==> src/rtl/keypad_scanner.sv <==
// keypad_scanner: 4x4 matrix keypad scanner/debouncer with valid/ready key delivery (optional KEYPAD_AUTOREPEAT_EN)
//   clk, rst (async, active-high), scan_clk (divided scan clock), row_n[3:0] (async, active-low)
//   col_n[3:0] (one-hot low column drive), key_code[3:0]/key_valid/key_ready handshake, key_pressed level
module keypad_scanner #(
  parameter int DEBOUNCE_SCANS = 4,
  parameter int REPEAT_SCANS   = 64
) (
  input  logic       clk,
  input  logic       rst,
  input  logic       scan_clk,
  input  logic [3:0] row_n,
  output logic [3:0] col_n,
  output logic [3:0] key_code,
  output logic       key_valid,
  input  logic       key_ready,
  output logic       key_pressed
);
  localparam int MAXS = DEBOUNCE_SCANS > REPEAT_SCANS ? DEBOUNCE_SCANS : REPEAT_SCANS;
  localparam int CW = $clog2(MAXS + 1);
  typedef enum logic [1:0] {SCAN, PEND, HELD} state_t;
  typedef enum logic [1:0] {R_NONE, R_SINGLE, R_MULTI} res_t;
  logic [3:0] row_s1_q, row_s2_q;
  logic       scan_clk_q;
  logic [1:0] col_q, col_d;
  logic [1:0] acc_n_q, acc_n_d;
  logic [3:0] acc_code_q, acc_code_d;
  res_t       prev_kind_q, prev_kind_d;
  logic [3:0] prev_code_q, prev_code_d;
  logic [CW-1:0] db_q, db_d, db_new;
  state_t     state_q, state_d;
  logic [3:0] key_code_q, key_code_d;
  logic       key_valid_q, key_valid_d;
  logic       key_pressed_q, key_pressed_d;
  logic       scan_step, full, same, press_ok, rel_ok, hs;
  logic [3:0] low, code_now;
  logic [2:0] n_low, sum;
  logic [1:0] row_idx, tot;
  res_t       kind;
`ifdef KEYPAD_AUTOREPEAT_EN
  localparam int RW = $clog2(REPEAT_SCANS + 1);
  logic [RW-1:0] rep_q, rep_d;
`endif
  assign col_n = ~(4'b0001 << col_q);
  assign key_code = key_code_q;
  assign key_valid = key_valid_q;
  assign key_pressed = key_pressed_q;
  always_comb begin
    scan_step = scan_clk & ~scan_clk_q;
    low = ~row_s2_q;
    n_low = {2'b0, low[0]} + {2'b0, low[1]} + {2'b0, low[2]} + {2'b0, low[3]};
    row_idx = low[0] ? 2'd0 : low[1] ? 2'd1 : low[2] ? 2'd2 : 2'd3;
    // Running count of low rows this scan (saturates at 2 = "more than one"), restarted at column 0
    sum = {1'b0, col_q == 2'd0 ? 2'd0 : acc_n_q} + n_low;
    tot = sum >= 3'd2 ? 2'd2 : sum[1:0];
    code_now = n_low == 3'd1 ? {row_idx, col_q} : acc_code_q;
    full = scan_step && col_q == 2'd3;
    kind = tot == 2'd0 ? R_NONE : tot == 2'd1 ? R_SINGLE : R_MULTI;
    same = kind != R_MULTI && kind == prev_kind_q && (kind == R_NONE || code_now == prev_code_q);
    db_new = !same ? CW'(1) : db_q == CW'(MAXS) ? db_q : db_q + 1'b1;
    press_ok = full && kind == R_SINGLE && db_new >= CW'(DEBOUNCE_SCANS);
    rel_ok = full && kind == R_NONE && db_new >= CW'(DEBOUNCE_SCANS);
    hs = key_valid_q & key_ready;
    col_d = scan_step ? col_q + 2'd1 : col_q;
    acc_n_d = scan_step ? tot : acc_n_q;
    acc_code_d = scan_step ? code_now : acc_code_q;
    prev_kind_d = full ? kind : prev_kind_q;
    prev_code_d = full ? code_now : prev_code_q;
    db_d = full ? db_new : db_q;
    state_d = state_q;
    key_code_d = key_code_q;
    key_valid_d = key_valid_q;
    key_pressed_d = key_pressed_q;
`ifdef KEYPAD_AUTOREPEAT_EN
    rep_d = '0;
`endif
    case (state_q)
      SCAN: if (press_ok) begin
        state_d = PEND;
        key_code_d = code_now;
        key_valid_d = 1'b1;
        key_pressed_d = 1'b1;
      end
      PEND: begin
        if (rel_ok) key_pressed_d = 1'b0;
        if (hs) begin
          key_valid_d = 1'b0;
          state_d = (rel_ok || !key_pressed_q) ? SCAN : HELD;
        end
      end
      HELD: if (rel_ok) begin
        key_pressed_d = 1'b0;
        state_d = SCAN;
      end
`ifdef KEYPAD_AUTOREPEAT_EN
      else if (full) begin
        rep_d = (kind == R_SINGLE && code_now == key_code_q) ? rep_q + 1'b1 : '0;
        if (rep_d == RW'(REPEAT_SCANS)) begin
          rep_d = '0;
          key_valid_d = 1'b1;
          state_d = PEND;
        end
      end else rep_d = rep_q;
`endif
      default: state_d = SCAN;
    endcase
  end
  always_ff @(posedge clk or posedge rst) begin
    if (rst) begin
      row_s1_q <= 4'hf;
      row_s2_q <= 4'hf;
      scan_clk_q <= 1'b0;
      col_q <= '0;
      acc_n_q <= '0;
      acc_code_q <= '0;
      prev_kind_q <= R_NONE;
      prev_code_q <= '0;
      db_q <= '0;
      state_q <= SCAN;
      key_code_q <= '0;
      key_valid_q <= 1'b0;
      key_pressed_q <= 1'b0;
`ifdef KEYPAD_AUTOREPEAT_EN
      rep_q <= '0;
`endif
    end else begin
      row_s1_q <= row_n;
      row_s2_q <= row_s1_q;
      scan_clk_q <= scan_clk;
      col_q <= col_d;
      acc_n_q <= acc_n_d;
      acc_code_q <= acc_code_d;
      prev_kind_q <= prev_kind_d;
      prev_code_q <= prev_code_d;
      db_q <= db_d;
      state_q <= state_d;
      key_code_q <= key_code_d;
      key_valid_q <= key_valid_d;
      key_pressed_q <= key_pressed_d;
`ifdef KEYPAD_AUTOREPEAT_EN
      rep_q <= rep_d;
`endif
    end
  end
endmodule

==> config.mk <==
export PLATFORM = asap7
export DESIGN_NAME = keypad_scanner
export DESIGN_NICKNAME = d
export VERILOG_FILES = /design/src/rtl/keypad_scanner.sv
export SDC_FILE = /design/constraint.sdc
export NUM_CORES = 1
export LEC_CHECK = 0
export BUFFER_PORTS_ARGS = -buffer_cell BUFx2_ASAP7_75t_R
export CORE_MARGIN = 1
export CORE_UTILIZATION = 30
export CORNER = BC
export DETAILED_ROUTE_END_ITERATION = 6
export HOLD_SLACK_MARGIN = 2.0
export SYNTH_ARGS = -nofsm -noshare
export SYNTH_HDL_FRONTEND = slang
export SYNTH_SLANG_ARGS = --single-unit
==> constraint.sdc <==
# times in ps, capacitances in fF
create_clock -name clk -period 400 [get_ports clk]
set_clock_uncertainty 5 [all_clocks]
set_input_delay 20 -clock clk [delete_from_list [all_inputs] [get_ports clk]]
set_output_delay 20 -clock clk [all_outputs]
set_load 2 [all_outputs]
==> asap7_excerpts/config.mk <==
# From asap7/config.mk (excerpt)
# The design's config.mk overrides what is set with ?=.
export DONT_USE_CELLS          = *x1p*_ASAP7* *xp*_ASAP7*
export DONT_USE_CELLS          += SDF* ICG*
export MIN_ROUTING_LAYER       ?= M2
export MIN_CLK_ROUTING_LAYER   ?= M4
export MAX_ROUTING_LAYER       ?= M7
==> asap7_excerpts/tech.lef <==
# From asap7/lef/asap7_tech_1x_201209.lef (excerpt)
LAYER M2
  TYPE ROUTING ;
  DIRECTION HORIZONTAL ;
  WIDTH 0.018 ;
  PITCH 0.045 0.036 ;
END M2
LAYER M3
  TYPE ROUTING ;
  DIRECTION VERTICAL ;
  PITCH 0.036 ;
  WIDTH 0.018 ;
END M3
LAYER M4
  TYPE ROUTING ;
  DIRECTION HORIZONTAL ;
  PITCH 0.048 ;
  WIDTH 0.024 ;
END M4
LAYER M5
  TYPE ROUTING ;
  DIRECTION VERTICAL ;
  PITCH 0.048 ;
  WIDTH 0.024 ;
END M5
LAYER M6
  TYPE ROUTING ;
  DIRECTION HORIZONTAL ;
  PITCH 0.064 ;
  WIDTH 0.032 ;
END M6
LAYER M7
  TYPE ROUTING ;
  DIRECTION VERTICAL ;
  PITCH 0.064 ;
  WIDTH 0.032 ;
  TYPE ROUTING ;
  DIRECTION VERTICAL ;
END M7
# From asap7/lef/asap7sc7p5t_28_R_1x_220121a.lef (excerpt)
SITE asap7sc7p5t
  CLASS CORE ;
  SIZE 0.054 BY 0.270 ;
END asap7sc7p5t
==> asap7_excerpts/setRC.tcl <==
# From asap7/setRC.tcl (excerpt)
# kohm/um and fF/um, for estimates until the routed wires are extracted.
set_layer_rc -layer M2 -resistance 4.62311E-02 -capacitance 1.84542E-01
set_layer_rc -layer M3 -resistance 3.63251E-02 -capacitance 1.53955E-01
set_layer_rc -layer M4 -resistance 2.03083E-02 -capacitance 1.89434E-01
set_layer_rc -layer M5 -resistance 1.93005E-02 -capacitance 1.71593E-01
set_layer_rc -layer M6 -resistance 1.18619E-02 -capacitance 1.76146E-01
set_layer_rc -layer M7 -resistance 1.25311E-02 -capacitance 1.47030E-01
set_wire_rc -signal -resistance 3.23151E-02 -capacitance 1.73323E-01
set_wire_rc -clock -resistance 5.13971E-02 -capacitance 1.44549E-01
==> asap7_excerpts/cells.lib <==
/* An excerpt, not the whole library; the values are those that the flow read. It holds, for a
   selection of cell families, the type with the most total area after synthesis (run 1). It also
   covers part of the worst setup path after synthesis (run 1). Some of that path's arcs have their
   delay table, with only the index points near the path's slews and loads. Of an arc's conditions,
   only those that set its delay on the path are kept. The other tables are samples, cut to their
   first index points. Units and nominal conditions, the same in each file, are given once.
   Everything else is left out. */
/* asap7/lib/NLDM/asap7sc7p5t_AO_RVT_FF_nldm_211120.lib.gz */
library (asap7sc7p5t_AO_RVT_FF_nldm_211120) {
  delay_model : table_lookup;
  capacitive_load_unit (1,ff);
  leakage_power_unit : "1pW";
  time_unit : "1ps";
  voltage_unit : "1V";
  input_threshold_pct_fall : 50;
  input_threshold_pct_rise : 50;
  nom_temperature : 0;
  nom_voltage : 0.77;
  output_threshold_pct_fall : 50;
  output_threshold_pct_rise : 50;
  slew_lower_threshold_pct_fall : 10;
  slew_lower_threshold_pct_rise : 10;
  slew_upper_threshold_pct_fall : 90;
  slew_upper_threshold_pct_rise : 90;
  operating_conditions (PVT_0P77V_0C) {
    process : 1;
    temperature : 0;
    voltage : 0.77;
  }
  lu_table_template (delay_template_7x7_x1) {
    variable_1 : input_net_transition;
    variable_2 : total_output_net_capacitance;
  }
  cell (AO21x1_ASAP7_75t_R) {
    area : 0.08748;
    leakage_power () {
      value : 82.0151;
    }
    pin (Y) {
      direction : output;
      function : "(A1 * A2) + (B)";
    }
    pin (A1) {
      direction : input;
      capacitance : 0.620008;
      rise_capacitance : 0.620008;
      fall_capacitance : 0.611597;
    }
    pin (A2) {
      direction : input;
      capacitance : 0.634173;
      rise_capacitance : 0.634173;
      fall_capacitance : 0.634001;
    }
    pin (B) {
      direction : input;
      capacitance : 0.634463;
      rise_capacitance : 0.626818;
      fall_capacitance : 0.634463;
    }
  }
  cell (AO221x2_ASAP7_75t_R) {
    area : 0.16038;
    pin (Y) {
      direction : output;
      function : "(A1 * A2) + (B1 * B2) + (C)";
      timing () {
        related_pin : "C";
        timing_sense : positive_unate;
        timing_type : combinational;
        when : "(A1 * !A2 * B1 * !B2)";
        cell_fall (delay_template_7x7_x1) {
          index_1 ("5, 10");
          index_2 ("1.44, 2.88");
          values ( \
            "25.6064, 28.5583", \
            "26.7387, 29.6882" \
          );
        }
      }
    }
    pin (A1) {
      direction : input;
      capacitance : 0.523944;
      rise_capacitance : 0.516695;
      fall_capacitance : 0.523944;
    }
    pin (A2) {
      direction : input;
      capacitance : 0.489429;
      rise_capacitance : 0.487333;
      fall_capacitance : 0.489429;
    }
    pin (B1) {
      direction : input;
      capacitance : 0.570629;
      rise_capacitance : 0.570541;
      fall_capacitance : 0.570629;
    }
    pin (B2) {
      direction : input;
      capacitance : 0.537131;
      rise_capacitance : 0.537131;
      fall_capacitance : 0.532441;
    }
    pin (C) {
      direction : input;
      capacitance : 0.533998;
      rise_capacitance : 0.526702;
      fall_capacitance : 0.533998;
    }
  }
}
/* asap7/lib/NLDM/asap7sc7p5t_INVBUF_RVT_FF_nldm_220122.lib.gz */
library (asap7sc7p5t_INVBUF_RVT_FF_nldm_211120) {
  lu_table_template (delay_template_7x7_x1) {
    variable_1 : input_net_transition;
    variable_2 : total_output_net_capacitance;
  }
  cell (BUFx6f_ASAP7_75t_R) {
    area : 0.1458;
    pin (Y) {
      direction : output;
      function : "A";
      timing () {
        related_pin : "A";
        timing_sense : positive_unate;
        timing_type : combinational;
        cell_fall (delay_template_7x7_x1) {
          index_1 ("10, 20, 40");
          index_2 ("5.76, 11.52");
          values ( \
            "14.9841, 17.745", \
            "18.0847, 20.795", \
            "22.59, 25.426" \
          );
        }
      }
    }
    pin (A) {
      direction : input;
      capacitance : 1.33316;
      rise_capacitance : 1.33316;
      fall_capacitance : 1.32962;
    }
  }
  cell (INVx1_ASAP7_75t_R) {
    area : 0.04374;
    leakage_power () {
      value : 32.6162;
    }
    pin (Y) {
      direction : output;
      function : "!A";
    }
    pin (A) {
      direction : input;
      capacitance : 0.683716;
      rise_capacitance : 0.683678;
      fall_capacitance : 0.683716;
    }
  }
}
/* asap7/lib/NLDM/asap7sc7p5t_OA_RVT_FF_nldm_211120.lib.gz */
library (asap7sc7p5t_OA_RVT_FF_nldm_211120) {
  lu_table_template (delay_template_7x7_x1) {
    variable_1 : input_net_transition;
    variable_2 : total_output_net_capacitance;
  }
  cell (OA211x2_ASAP7_75t_R) {
    area : 0.11664;
    pin (Y) {
      direction : output;
      function : "(A1 * B * C) + (A2 * B * C)";
      timing () {
        related_pin : "A2";
        timing_sense : positive_unate;
        timing_type : combinational;
        cell_fall (delay_template_7x7_x1) {
          index_1 ("10, 20, 40");
          index_2 ("1.44, 2.88, 5.76");
          values ( \
            "23.5575, 26.3436, 30.8953", \
            "26.6167, 29.4031, 33.9049", \
            "32.2548, 35.0184, 39.5436" \
          );
        }
      }
    }
    pin (A1) {
      direction : input;
      capacitance : 0.541166;
      rise_capacitance : 0.536639;
      fall_capacitance : 0.541166;
    }
    pin (A2) {
      direction : input;
      capacitance : 0.570419;
      rise_capacitance : 0.570067;
      fall_capacitance : 0.570419;
    }
    pin (B) {
      direction : input;
      capacitance : 0.437017;
      rise_capacitance : 0.437017;
      fall_capacitance : 0.430291;
    }
    pin (C) {
      direction : input;
      capacitance : 0.447261;
      rise_capacitance : 0.447261;
      fall_capacitance : 0.439142;
    }
  }
  cell (OA21x2_ASAP7_75t_R) {
    area : 0.10206;
    leakage_power () {
      value : 118.393;
    }
    pin (Y) {
      direction : output;
      function : "(A1 * B) + (A2 * B)";
    }
    pin (A1) {
      direction : input;
      capacitance : 0.618357;
      rise_capacitance : 0.61012;
      fall_capacitance : 0.618357;
    }
    pin (A2) {
      direction : input;
      capacitance : 0.64849;
      rise_capacitance : 0.64849;
      fall_capacitance : 0.648421;
    }
    pin (B) {
      direction : input;
      capacitance : 0.636321;
      rise_capacitance : 0.636321;
      fall_capacitance : 0.629252;
    }
  }
}
/* asap7/lib/NLDM/asap7sc7p5t_SIMPLE_RVT_FF_nldm_211120.lib.gz */
library (asap7sc7p5t_SIMPLE_RVT_FF_nldm_250407) {
  lu_table_template (delay_template_7x7) {
    variable_1 : input_net_transition;
    variable_2 : total_output_net_capacitance;
  }
  cell (FAx1_ASAP7_75t_R) {
    area : 0.20412;
    pin (CON) {
      direction : output;
      function : "(!A * !B) + (!A * !CI) + (!B * !CI)";
    }
    pin (SN) {
      direction : output;
      function : "(A * B * !CI) + (A * !B * CI) + (!A * B * CI) + (!A * !B * !CI)";
      timing () {
        related_pin : "B";
        timing_sense : non_unate;
        timing_type : combinational;
        cell_rise (delay_template_7x7) {
          index_1 ("10, 20, 40");
          index_2 ("2.88, 5.76, 11.52");
          values ( \
            "51.902, 86.2479, 154.423", \
            "54.8594, 89.2784, 157.451", \
            "60.7371, 95.376, 163.613" \
          );
        }
      }
    }
    pin (A) {
      direction : input;
      capacitance : 2.04328;
      rise_capacitance : 2.04328;
      fall_capacitance : 2.0414;
    }
    pin (B) {
      direction : input;
      capacitance : 2.24198;
      rise_capacitance : 2.23871;
      fall_capacitance : 2.24198;
    }
    pin (CI) {
      direction : input;
      capacitance : 1.65129;
      rise_capacitance : 1.64904;
      fall_capacitance : 1.65129;
    }
  }
  cell (NAND2x1_ASAP7_75t_R) {
    area : 0.08748;
    cell_leakage_power : 73.0228;
    leakage_power () {
      value : 73.0228;
    }
    pin (Y) {
      direction : output;
      function : "(!A) + (!B)";
    }
    pin (A) {
      direction : input;
      capacitance : 1.07898;
      rise_capacitance : 1.07898;
      fall_capacitance : 1.04531;
    }
    pin (B) {
      direction : input;
      capacitance : 1.08055;
      rise_capacitance : 1.07894;
      fall_capacitance : 1.08055;
    }
  }
  cell (OR4x1_ASAP7_75t_R) {
    area : 0.10206;
    pin (Y) {
      direction : output;
      function : "(A) + (B) + (C) + (D)";
      timing () {
        related_pin : "B";
        timing_sense : positive_unate;
        timing_type : combinational;
        cell_fall (delay_template_7x7) {
          index_1 ("5, 10, 20");
          index_2 ("0.72, 1.44");
          values ( \
            "23.7375, 26.6206", \
            "24.6858, 27.5613", \
            "26.8262, 29.6945" \
          );
        }
      }
    }
    pin (A) {
      direction : input;
      capacitance : 0.65693;
      rise_capacitance : 0.65693;
      fall_capacitance : 0.65538;
    }
    pin (B) {
      direction : input;
      capacitance : 0.613645;
      rise_capacitance : 0.602144;
      fall_capacitance : 0.613645;
    }
    pin (C) {
      direction : input;
      capacitance : 0.612334;
      rise_capacitance : 0.599666;
      fall_capacitance : 0.612334;
    }
    pin (D) {
      direction : input;
      capacitance : 0.630443;
      rise_capacitance : 0.61667;
      fall_capacitance : 0.630443;
    }
  }
}
/* asap7/lib/NLDM/asap7sc7p5t_SEQ_RVT_FF_nldm_220123.lib */
library (asap7sc7p5t_SEQ_RVT_FF_nldm_220123) {
  power_lut_template (passive_power_template_7x1) {
    variable_1 : input_transition_time;
  }
  cell (DFFASRHQNx1_ASAP7_75t_R) {
    area : 0.37908;
    leakage_power () {
      value : 190.671;
    }
    pin (QN) {
      direction : output;
      function : "IQN";
    }
    pin (CLK) {
      direction : input;
      capacitance : 0.503152;
      rise_capacitance : 0.503152;
      fall_capacitance : 0.502958;
      internal_power () {
        when : "(!D * !RESETN * !SETN * !QN)";
        rise_power (passive_power_template_7x1) {
          index_1 ("5, 10");
          values ( \
            "0.3345, 0.32966" \
          );
        }
      }
    }
    pin (D) {
      direction : input;
      capacitance : 0.623429;
      rise_capacitance : 0.623429;
      fall_capacitance : 0.620511;
    }
    pin (RESETN) {
      direction : input;
      capacitance : 0.802909;
      rise_capacitance : 0.802909;
      fall_capacitance : 0.800303;
    }
    pin (SETN) {
      direction : input;
      capacitance : 1.16446;
      rise_capacitance : 1.16211;
      fall_capacitance : 1.16446;
    }
    ff (IQN,IQNN) {
      clear : "!SETN";
      clocked_on : "CLK";
      next_state : "!D";
      preset : "!RESETN";
    }
  }
}
======== Yosys cells after proc, flatten, opt, wreduce, memory -nomap -nowiden ========
Index checks and enable logic that the tools add are counted.
word-level totals
  bits in registers ....................... 38
  latch bits .............................. 0
  bits in writable memories ............... 0
  ROM bits ................................ 0
  input port bits ......................... 8
  output and inout bits ................... 10
  word-level logic and storage cells ...... 82
  memories kept ........................... 0
operators by class
  add/sub/neg operators ................... 6
  $mul .................................... 0
  div/mod/pow operators ................... 0
  $lt $le $gt $ge ......................... 2
  equality and inequality tests ........... 14
  shift operators ......................... 1
  multiplexer cells ....................... 20
  bitwise operators ....................... 5
  reductions and logical operators ........ 21
operator list
  operator               number
  $mux W2                10
  $mux W7                2
  $reduce_and A3 Y1      3
  $logic_not A2 Y1       4
  $ne A2 B2 Y1 const B   4
  $not A4 Y4             2
  $add A7 B1 Y7 const B  1
  $eq A7 B7 Y1 const B   1
  $ge A7 B3 Y1 const B   1
  $logic_and A1 B1 Y1    7
  $eq A2 B1 Y1 const B   3
  $pmux W2 S3            1
  $eq A2 B2 Y1 const B   2
  $eq A4 B4 Y1           1
  $mux W1                4
  $mux W4                1
  $pmux W1 S2            2
  $reduce_bool A2 Y1     2
  $shl A1 B2 Y4 const A  1
  $add A2 B1 Y3          1
  $add A2 B3 Y3          1
  $add A3 B1 Y3          1
  $eq A3 B1 Y1 const B   1
  $ge A3 B2 Y1 const B   1
  other kinds (10)       12

======== Depth between registers and ports, before layout ========
Gate-level depths: netlist (run 1).
  depth in word-level cells ............... 20
  gate-level depth with buffers ........... 10
  depth with buffers taken out ............ 8

======== Worst setup path before layout (run 1) ========
Ideal clock, no wire load.
  kind .................................... flip-flop to flip-flop
  start point ............................. register row_s2_q[1]
  end point ............................... register key_code_q[2], in the netlist key_code[2]
  arrival time ............................ 323.6 ps
  path slack .............................. 56.7 ps
  stages on the path, launching flop included .. 10
  clock period less this slack ............ 343.3 ps
  cells stage by stage .................... DFFASRHQNx1 -> FAx1 -> XOR2x2 -> OA211x2 -> OR4x1 -> AO221x2 -> OR5x1 -> BUFx6f -> NAND2x1 -> OA21x2
between the ends
  cells in the longest elaborated chain, start to end .. 17
ends and longest elaborated chain
  what                                                              RTL line  text
  from (decl)                                                       22        logic [3:0] row_s1_q, row_s2_q;
  from (signal assigned)                                            127       row_s2_q <= row_s1_q;
  $not A4 Y4 (*)                                                    49        low = ~row_s2_q;
  $add A1 B1 Y2                                                     50        n_low = {2'b0, low[0]} + {2'b0, low[1]} + {2'b0, low[2]} + {2'b0, low[3]};
  $add A2 B1 Y3                                                     50
  $add A3 B1 Y3                                                     50
  $add A2 B3 Y3                                                     53        sum = {1'b0, col_q == 2'd0 ? 2'd0 : acc_n_q} + n_low;
  $ge A3 B2 Y1                                                      54        tot = sum >= 3'd2 ? 2'd2 : sum[1:0];
  $mux W2                                                           54
  $eq A2 B1 Y1                                                      57        kind = tot == 2'd0 ? R_NONE : tot == 2'd1 ? R_SINGLE : R_MULTI;
  $mux W2 (2 in a row)                                              57
  $ne A2 B2 Y1 (tied with other cells)                              58        same = kind != R_MULTI && kind == prev_kind_q && (kind == R_NONE || code_now == prev_code_q);
  $logic_and A1 B1 Y1 / $logic_or A1 B1 Y1 (equally long branches)  58
  $logic_and A1 B1 Y1                                               58
  $mux W7                                                           59        db_new = !same ? CW'(1) : db_q == CW'(MAXS) ? db_q : db_q + 1'b1;
  $ge A7 B3 Y1                                                      60        press_ok = full && kind == R_SINGLE && db_new >= CW'(DEBOUNCE_SCANS);
  $logic_and A1 B1 Y1                                               60
  $reduce_and A2 Y1 (no source line)                                n/a
  to (signal assigned)                                              136       key_code_q <= key_code_d;
  to (decl)                                                         31        logic [3:0] key_code_q, key_code_d;
Mark *: on every way between the ends. The rest lies on a longest branch, timed or not.
A chain may end at the register's enable or synchronous reset.

======== Worst setup path in the final report (run 1) ========
  start point ............................. register row_s2_q[1]
  end point ............................... register key_code_q[0], in the netlist key_code[0]
Same word-level chain as after synthesis.

======== Cells and area after synthesis (run 1), for the excerpt's cell types ========
instances and area
  library cell      number  area (µm²)
  DFFASRHQNx1       38      14.405
  OA21x2            23      2.347
  NAND2x1           23      2.012
  INVx1             34      1.487
  AO21x1            14      1.225
  OA211x2           4       0.467
  OR4x1             4       0.408
  BUFx6f            2       0.292
  FAx1              1       0.204
  AO221x2           1       0.160
  other types (22)  83      8.908
  total             227     31.916

======== Worst setup path after synthesis (run 1), arc by arc ========
Ideal clock, no wire load.
start of the path
  kind .................................... flip-flop to flip-flop
  launch clock arrival .................... 0.0 ps
arc by arc
  library cell  pins       edge in and out  input transition (ps)  load capacitance (fF)  arc delay (ps)  output arrival (ps)
  DFFASRHQNx1   CLK -> QN  rise -> fall     0.0                    3.89                   48.6            48.6
  FAx1          B -> SN    fall -> rise     31.6                   5.14                   85.3            133.9
  XOR2x2        B -> Y     rise -> fall     99.4                   4.60                   39.7            173.6
  OA211x2       A2 -> Y    fall -> fall     17.9                   0.61                   24.4            198.0
  OR4x1         B -> Y     fall -> fall     9.2                    0.53                   23.8            221.8
  AO221x2       C -> Y     fall -> fall     8.9                    2.79                   29.3            251.1
  OR5x1         B -> Y     fall -> fall     14.0                   1.33                   32.1            283.2
  BUFx6f        A -> Y     fall -> fall     14.7                   6.89                   17.0            300.1
  NAND2x1       B -> Y     fall -> rise     9.4                    0.64                   7.4             307.5
  OA21x2        B -> Y     rise -> rise     12.5                   0.62                   16.1            323.6
at the end point
  arrival time ............................ 323.6 ps
  required time ........................... 380.3 ps
  path slack .............................. 56.7 ps

==> results of run 1 <==
## where the power goes
part | switching [mW] | internal (mW) | total, mW
sequential | 0.0339 | 0.154 | 0.188
combinational | 0.0911 | 0.102 | 0.194
clock | 0.0528 | 0.0221 | 0.0749
## placed cells by master, fill, tap and decap left out, types with 2 or more instances in the layout
cell and instances:
INVx1 34, BUFx2 39, INVx3 2, AND4x1 6, NOR2x1 9, OR3x1 5
NAND2x1 23, OR4x1 4, XOR2x2 2, AO22x1 2, DFFASRHQNx1 38, AND3x1 8
OAI21x1 6, OR2x2 4, OR5x1 2, XNOR2x2 4, OA21x2 23, AO221x1 5
AND2x2 11, OA211x2 4, OAI22x1 2, AND5x1 2, AOI21x1 3, AO32x1 2
TIEHIx1 38, AO21x1 14
## per-stage QoR
step | instance area, um2 | cells
2_1_floorplan | 33.5 | 264
3_3_place_gp | 36.3 | 348
3_5_place_dp | 36.3 | 348
4_1_cts | 38.1 | 373
5_1_grt | 38.1 | 373
6_report | 38.1 | 373
## flip-flops by register name, indices dropped and copies added, names as in the netlist
register,cells
row_s2_q,4
key_code,4
row_s1_q,4
state_q,2
db_q,7
key_valid,1
acc_code_q,4
col_q,2
key_pressed,1
prev_kind_q,2
scan_clk_q,1
acc_n_q,2
prev_code_q,4
## how the worst min path moves through the flow
stage               from                    end  slack [ps]  cells past startpoint
5_1_grt        key_ready  key_valid$_DFFE_PP0P_           2                      4
3_5_place_dp    row_n[0]  row_s1_q[0]$_DFF_PP1_          16                      1
6_report       key_ready  key_valid$_DFFE_PP0P_           3                      4
4_1_cts        key_ready  key_valid$_DFFE_PP0P_           2                      4
3_3_place_gp    row_n[0]  row_s1_q[0]$_DFF_PP1_          16                      1
2_1_floorplan   row_n[0]  row_s1_q[0]$_DFF_PP1_           5                      0
## worst max-delay path: stages, from the launching register on
cell and delay (ps):
DFFASRHQNx1 56, FAx1 102, XOR2x2 42, OA211x2 25, OR4x1 25, AO221x2 30, OR5x1 51, NAND2x1 14
OA21x2 17
## metal layers
metal  wire length [um]  vias up  global-route usage [%]
M4                   44        8                    1.51
M2                  234     1255                    10.9
M5                    9        0                    1.18
M7                    0        -                       0
M1                    -      876                       -
M6                    0        0                       0
M3                  261      106                    8.82
## what timing repair did
action / in CTS / in global routing
hold endpoints to repair: 15 / 0
hold buffers: 17 / 0
gates resized for setup: 0 / 0
## logic make-up after synthesis
family	after synthesis	share of synthesized area, %
compound gates	64	22.5
other cells	1	0.137
simple gates	75	21.5
xor+xnor	6	3.02
buf+inv	42	7.04
flops	38	45.1
fa+ha+maj	1	0.640
## area by class of cell
type	instances	share of cell area (%)
Clock buffer	5	0.956
Tie cell	38	4.36
Clock inverter	3	0.650
Timing Repair Buffer	35	6.73
Tap cell	74	5.66
Inverter	34	3.90
Multi-Input combinational cell	146	39.9
Sequential cell	38	37.8
==> metrics.txt, run 1 <==
status=complete, no violations; Final WS setup=17.8 ps; PortBufs=17; Cells after Synth=227; Final Hold Violating Endpoints=0; Initial Util=31.1%; CTS buffer count=5; Final #Nets=307; total negative slack=0 ps; Min-Delay Path Class=input port to register; die width=12.3 um; clk slew on worst S/H paths=29 ps; Final period util=95.5%; Diodes inserted=0; drt total wl=549 um; postcts setup bufs=0; CTS H-tree lvls=2; Data arrival, critical path=404 ps; Clock Sinks=38; DP Wirelength=409 um; VDD IR max=0.00300 V; worst setup path startpoint=row_s2_q[1]$_DFF_PP1_; sequential cell area fraction in the yosys report=45.1%; Netlist Area Pre-Place=31.9 um2; cell taking the most area after synthesis=DFFASRHQNx1; post-synthesis register bit count=38; fillcell total=512; pre-CTS WS=22.5 ps; Skew-Pair Late Insertion Delay=41 ps; GP Congestion=0.536; pwr dens=12000 nW/um2; Max Fclk=2620 MHz; RSZ-0062 raised after global routing=false; most common cell in the netlist=DFFASRHQNx1; startpoint types=register; # rows=37; Layout area overhead=19.4%; DRT iter0 DRCs=38; die area=152 um2; final setup fails=0; reg2reg path depth=8; crit path time final=382 ps; commonest cells in the netlist=DFFASRHQNx1 (38), INVx1 (34), NAND2x1 (23), OA21x2 (23), AO21x1 (14); library cells used by synthesis=32; TritonCTS clock tree=built; top cells by area, synth=DFFASRHQNx1 (45%), OA21x2 (7.4%), NAND2x1 (6.3%); Top Ports=18; Total GRT Usage=4.57%; FF-to-FF setup slack=18 ps; WHS=2.77 ps; root buffer cell=BUFx2; first-pass GRT wire length=917 um; Vias/cell=6.02; CP required=422 ps; end of the critical path=key_code[0]$_DFFE_PP0P_; top-area cell type share of the netlist area=45.1%; DRC=0; Slew Viols, Final=0; worst-case clock buffer depth=2; Avg Cell Area, Syn=0.141 um2; Die Y=12.3 um; register area=14.4 um2; slew margin rel.=62.2%; wire per inst=1.47 um; core area=102 um2; Primary FF master, synth=DFFASRHQNx1; largest net degree at the start of global routing=23; ANT nets after route=0; RR Startpoint=row_s2_q[1]$_DFF_PP1_; Final Util=37.2%; total power=0.456 mW; Synth Warn #=1; first-pass detailed-route iteration total=4; DR vias=2245; max cap viols=0; vias in the first global route=2042; Reg2Reg Capture Point=key_code[0]$_DFFE_PP0P_; share of cells above drive strength 1=31.4%; async set-reset flop share out of synthesis=100%; global route overflow=0; CP Max Fanout=10; combined area of the multi-input logic cells=15.2 um2; LEAKAGE=19.4 nW; CP endpoint kind=register; type of the worst setup path=register to register; Least-Margin Pin Slew=121 ps
No activity file was read; power rests on OpenSTA's default activity.
==> run 2: changes to the inputs <==
--- a/config.mk
+++ b/config.mk
@@ -6,7 +6,7 @@
 export NUM_CORES = 1
 export LEC_CHECK = 0
 export BUFFER_PORTS_ARGS = -buffer_cell BUFx2_ASAP7_75t_R
-export CORE_MARGIN = 1
+export CORE_MARGIN = 2
 export CORE_UTILIZATION = 30
 export CORNER = BC
 export DETAILED_ROUTE_END_ITERATION = 6
==> run 2 against run 1 <==
Wire length increased by 4.2%. Sequential share of layout area down 0.14 points. Final cell count up 0.27%. Critical path depth unchanged. Hold slack better by 3.7 ps. Via count decreased by 0.71%. Power increased by 0.81%. Largest power group unchanged.
==> metrics.txt, run 2 (synthesis gave the netlist of run 1 again) <==
max cap viols=0 (unchanged); die width=14.3 um (was 12.3 um); Post-DP Area=36.3 um2 (unchanged); Biggest register=db_q (unchanged); die area=205 um2 (was 152 um2); ANT nets after route=0 (unchanged); CP Max Fanout=10 (unchanged); pwr dens=12000 nW/um2 (about the same); Die Y=14.3 um (was 12.3 um); slew margin rel.=61.5% (was 62.2%); worst path bufs/invs=0 (unchanged); root buffer cell=BUFx2 (unchanged); total power=0.460 mW (was 0.456 mW); Total GRT Usage=3.36% (was 4.57%); Data arrival, critical path=405 ps (was 404 ps); worst-case clock buffer depth=2 (unchanged); Critical Path Max Stage Delay=104 ps (was 102 ps); total negative slack=0 ps (unchanged); wire per inst=1.53 um (was 1.47 um); commonest non-fill, non-tap cells in the layout=BUFx2 (40), DFFASRHQNx1 (38), TIEHIx1 (38) (was BUFx2 (39), DFFASRHQNx1 (38), TIEHIx1 (38)); clk slew on worst S/H paths=27 ps (was 29 ps); Final Hold Violating Endpoints=0 (unchanged); # rows=37 (unchanged); status=complete, no violations (unchanged); postcts setup bufs=0 (unchanged); Layout area overhead=19.9% (was 19.4%); most common cell after layout, fill and taps aside=BUFx2 (unchanged); CP endpoint kind=register (unchanged); LEAKAGE=19.5 nW (was 19.4 nW); M4 WL post-DR=44 um (unchanged); Slew Viols, Final=0 (unchanged); type of the worst setup path=register to register (unchanged); GP Congestion=0.554 (was 0.536); crit path time final=384 ps (was 382 ps); TritonCTS clock tree=built (unchanged); vias in the first global route=1948 (was 2042); global route overflow=0 (unchanged); startpoint types=register (unchanged); Final period util=96.0% (was 95.5%); DR vias=2229 (was 2245); Skew-Pair Late Insertion Delay=40 ps (was 41 ps); core area=102 um2 (unchanged); CP max-delay cell=FAx1 (unchanged); flip-flop count of the largest register after layout=7 (unchanged); DRT iter0 DRCs=68 (was 38); Vias/cell=5.96 (was 6.02); DRC=0 (unchanged); VDD IR max=0.00289 V (was 0.00300 V); CTS buffer count=5 (unchanged); CP required=421 ps (was 422 ps); DP Wirelength=427 um (was 409 um); CTS H-tree lvls=2 (unchanged); share of cells above drive strength 1=31.7% (was 31.4%); PortBufs=17 (unchanged); Least-Margin Pin Slew=123 ps (was 121 ps); final setup fails=0 (unchanged); Diodes inserted=0 (unchanged); Resize count post-CTS=0 (unchanged); CP top delay family=adder cells (unchanged); M2 Routed Length=259 um (was 234 um); WL M3=259 um (was 261 um); Clock Sinks=38 (unchanged); Min-Delay Path Class=input port to register (unchanged); crit-path cells=FAx1 > XOR2x2 > OA211x2 > OR4x1 > AO221x2 > OR5x1 > NAND2x1 > OA21x2 (unchanged); RSZ-0062 raised after global routing=false (unchanged); first-pass detailed-route iteration total=2 (was 4); largest net degree at the start of global routing=23 (unchanged); drt total wl=572 um (was 549 um); Top Ports=18 (unchanged); Final #Nets=308 (was 307); Max Fclk=2600 MHz (was 2620 MHz); first-pass GRT wire length=929 um (was 917 um); Post-Layout Inst Area=38.3 um2 (was 38.1 um2); Initial Util=31.1% (unchanged); uppermost layer routed=M5 (unchanged)
==> run 2: cell count changes in the layout (fill, tap and decap cells not counted), sizes merged <==
cell  change
BUF       +2
INV       -1
==> run 2: worst register-to-register path, stage by stage (launching register included) <==
cell and delay [ps]:
DFFASRHQNx1 56, FAx1 104, XOR2x2 43, OA211x2 25, OR4x1 25, AO221x2 30
OR5x1 51, NAND2x1 15, OA21x2 17
==> run 2: final cells by class <==
type | instances | area [um2]
multi-input cells | 146 | 15.2
inverters | 34 | 1.49
tie cells | 38 | 1.66
clock inverters | 2 | 0.146
fillers | 509 | 64.2
repair buffers | 36 | 2.64
flip-flops and latches | 38 | 14.4
well taps | 74 | 2.16
clock buffers | 6 | 0.539
==> run 2: power by group <==
group	total, mW	switching, mW	leakage (nW)	internal, mW
clock network	0.0796	0.0487	0.468	0.0309
registers	0.187	0.0334	4.50	0.154
logic	0.193	0.0906	14.5	0.103
total	0.460	0.173	19.5	0.287
==> run 2: path summary, 6_finish.rpt <==
kind	startpoint	end	slack (ps)	cells after the start
worst max register to register	row_s2_q[1]$_DFF_PP1_	key_code[3]$_DFFE_PP0P_	16	8
max in group asynchronous	rst	prev_code_q[1]$_DFFE_PP0P_	309	4
worst max-delay path	row_s2_q[1]$_DFF_PP1_	key_code[3]$_DFFE_PP0P_	16	8
min in group asynchronous	rst	prev_code_q[3]$_DFFE_PP0P_	10	3
worst min-delay path	row_n[3]	row_s1_q[3]$_DFF_PP1_	6	4
worst min register to register	row_s1_q[3]$_DFF_PP1_	row_s2_q[3]$_DFF_PP1_	26	1
==> run 2: what timing repair did <==
item,CTS,global route
hold buffers,18,0
endpoints found under the setup margin,0,0
hold endpoints to repair,15,0
==> run 2: layer usage <==
layer	vias to the layer above	track usage (%)
M7	-	0
M6	0	0
M5	0	0.988
M4	8	1.19
M3	87	6.03
M2	1256	8.24
M1	878	-
==> run 2: through the flow <==
step	setup WS, ps	hold slack, ps	utilization [%]	instances
2_1_floorplan	56.7	5.03	-	264
6_report	16.1	6.47	37.3	374
3_5_place_dp	22.6	16.2	35.4	348
3_3_place_gp	29.6	16.1	35.4	348
4_1_cts	16.4	5.62	37.3	374
5_1_grt	1.84	4.57	37.3	374
==> run 3: changes to the inputs <==
--- a/config.mk
+++ b/config.mk
@@ -11,6 +11,7 @@
 export CORNER = BC
 export DETAILED_ROUTE_END_ITERATION = 6
 export HOLD_SLACK_MARGIN = 2.0
+export PLACE_DENSITY = 0.49
 export SYNTH_ARGS = -nofsm -noshare
 export SYNTH_HDL_FRONTEND = slang
 export SYNTH_SLANG_ARGS = --single-unit
==> run 3 against run 2 <==
Final cell count is the same. Combinational power barely moved. Sequential power about the same. Core utilization up 0.10 points. Wire length increased by 5.8%. Flip-flop and latch count stayed put. Largest cell class unchanged.
==> metrics.txt, run 3 (synthesis gave the netlist of run 1 again) <==
Final Non-Filler Cells=374 (unchanged); root buffer cell=BUFx2 (unchanged); DR vias=2271 (was 2229); VDD IR max=0.00318 V (was 0.00289 V); Total GRT Usage=3.61% (was 3.36%); Final period util=96.5% (was 96.0%); LEAKAGE=19.6 nW (was 19.5 nW); FF-to-FF setup slack=14 ps (was 16 ps); largest net degree at the start of global routing=22 (was 23); Diodes inserted=0 (unchanged); flip-flop count of the largest register after layout=7 (unchanged); hold path start=row_n[0] (was row_n[3]); core area=102 um2 (unchanged); die area=205 um2 (unchanged); WHS=5.32 ps (was 6.47 ps); startpoint types=register (unchanged); slew margin rel.=63.1% (was 61.5%); clk slew on worst S/H paths=30 ps (was 27 ps); DRC=0 (unchanged); share of cells above drive strength 1=31.7% (unchanged); Least-Margin Pin Slew=118 ps (was 123 ps); type of the worst setup path=register to register (unchanged); status=complete, no violations (unchanged); # rows=37 (unchanged); die width=14.3 um (unchanged); reg2reg path depth=8 (unchanged); Clock Sinks=38 (unchanged); DP Wirelength=447 um (was 427 um); Max Fclk=2590 MHz (was 2600 MHz); hold-critical path depth=4 (unchanged); DRT iter0 DRCs=64 (was 68); Hold EP=row_s1_q[0]$_DFF_PP1_ (was row_s1_q[3]$_DFF_PP1_); ANT nets after route=0 (unchanged); drt total wl=605 um (was 572 um); wire per inst=1.62 um (was 1.53 um); RSZ-0062 raised after global routing=false (unchanged); Biggest register=db_q (unchanged); Final Hold Violating Endpoints=0 (unchanged); CTS buffer count=5 (unchanged); worst-case clock buffer depth=2 (unchanged); commonest non-fill, non-tap cells in the layout=BUFx2 (40), DFFASRHQNx1 (38), TIEHIx1 (38) (unchanged); TritonCTS clock tree=built (unchanged); crit path time final=386 ps (was 384 ps); first-pass GRT wire length=982 um (was 929 um); max cap viols=0 (unchanged); total negative slack=0 ps (unchanged); CP endpoint kind=register (unchanged); most common cell after layout, fill and taps aside=BUFx2 (unchanged); CTS H-tree lvls=2 (unchanged); pre-CTS WS=19.0 ps (was 22.6 ps); Min-Delay Path Class=input port to register (unchanged); GP Congestion=0.554 (about the same); Slew Viols, Final=0 (unchanged); total power=0.473 mW (was 0.460 mW); Final WS setup=14.1 ps (was 16.1 ps); Final #Nets=308 (unchanged); RR Startpoint=row_s2_q[1]$_DFF_PP1_ (unchanged); final setup fails=0 (unchanged); CP Max Fanout=10 (unchanged); first-pass detailed-route iteration total=2 (unchanged); vias in the first global route=1983 (was 1948); global route overflow=0 (unchanged); Reg2Reg Capture Point=key_code[3]$_DFFE_PP0P_ (unchanged); Skew-Pair Late Insertion Delay=41 ps (was 40 ps); Top Ports=18 (unchanged); pwr dens=12300 nW/um2 (was 12000 nW/um2); Layout area overhead=20.2% (was 19.9%); Vias/cell=6.07 (was 5.96); Data arrival, critical path=409 ps (was 405 ps); PortBufs=17 (unchanged); Initial Util=31.1% (unchanged); Die Y=14.3 um (unchanged); CP required=424 ps (was 421 ps); post-placement cell count=348 (unchanged)
==> run 3: final cells by class <==
type	instances	area [um2]
clock buffers	6	0.598
repair buffers	36	2.64
fillers	546	64.1
tie cells	38	1.66
clock inverters	2	0.190
well taps	74	2.16
inverters	34	1.49
flip-flops and latches	38	14.4
multi-input cells	146	15.2
==> run 3: critical path: stages, from the launching register on <==
cell         delay (ps)
DFFASRHQNx1          57
FAx1                104
XOR2x2               42
OA211x2              26
OR4x1                24
AO221x2              30
OR5x1                51
NAND2x1              15
OA21x2               17
==> run 3: where the power goes <==
part	total [mW]	internal (mW)	switching, mW
clock network	0.0922	0.0379	0.0543
logic	0.193	0.103	0.0903
registers	0.188	0.154	0.0338
total	0.473	0.294	0.178
==> run 3: stage by stage <==
stage                     util (%)  cell area (um2)
after floorplan                  -             33.5
after global placement        35.4             36.3
after detailed placement      35.4             36.3
after CTS                     37.4             38.4
after global routing          37.4             38.4
final                         37.4             38.4
==> run 3: what timing repair did <==
| item | in CTS | in global routing |
|---|---|---|
| hold buffers | 18 | 0 |
| resized for setup | 0 | 0 |
| setup buffers | 0 | 0 |
| hold endpoints to repair | 25 | 0 |
==> run 3: how the worst max path moves through the flow <==
| stage | from | endpoint | slack (ps) |
|---|---|---|---|
| final | row_s2_q[1]$_DFF_PP1_ | key_code[3]$_DFFE_PP0P_ | 14 |
| after global routing | row_s2_q[1]$_DFF_PP1_ | key_code[3]$_DFFE_PP0P_ | 1 |
| after CTS | row_s2_q[1]$_DFF_PP1_ | key_code[3]$_DFFE_PP0P_ | 13 |
| after detailed placement | row_s2_q[1]$_DFF_PP1_ | key_code[3]$_DFFE_PP0P_ | 19 |
| after global placement | row_s2_q[1]$_DFF_PP1_ | key_code[2]$_DFFE_PP0P_ | 26 |
| after floorplan | row_s2_q[1]$_DFF_PP1_ | key_code[2]$_DFFE_PP0P_ | 57 |
==> run 3: layer usage <==
layer / wire [um] / global-route usage, %
M2: 264 / 8.45
M3: 293 / 6.94
M4: 33 / 1.02
M5: 14 / 1.18
M6: 0 / 0
M7: 0 / 0
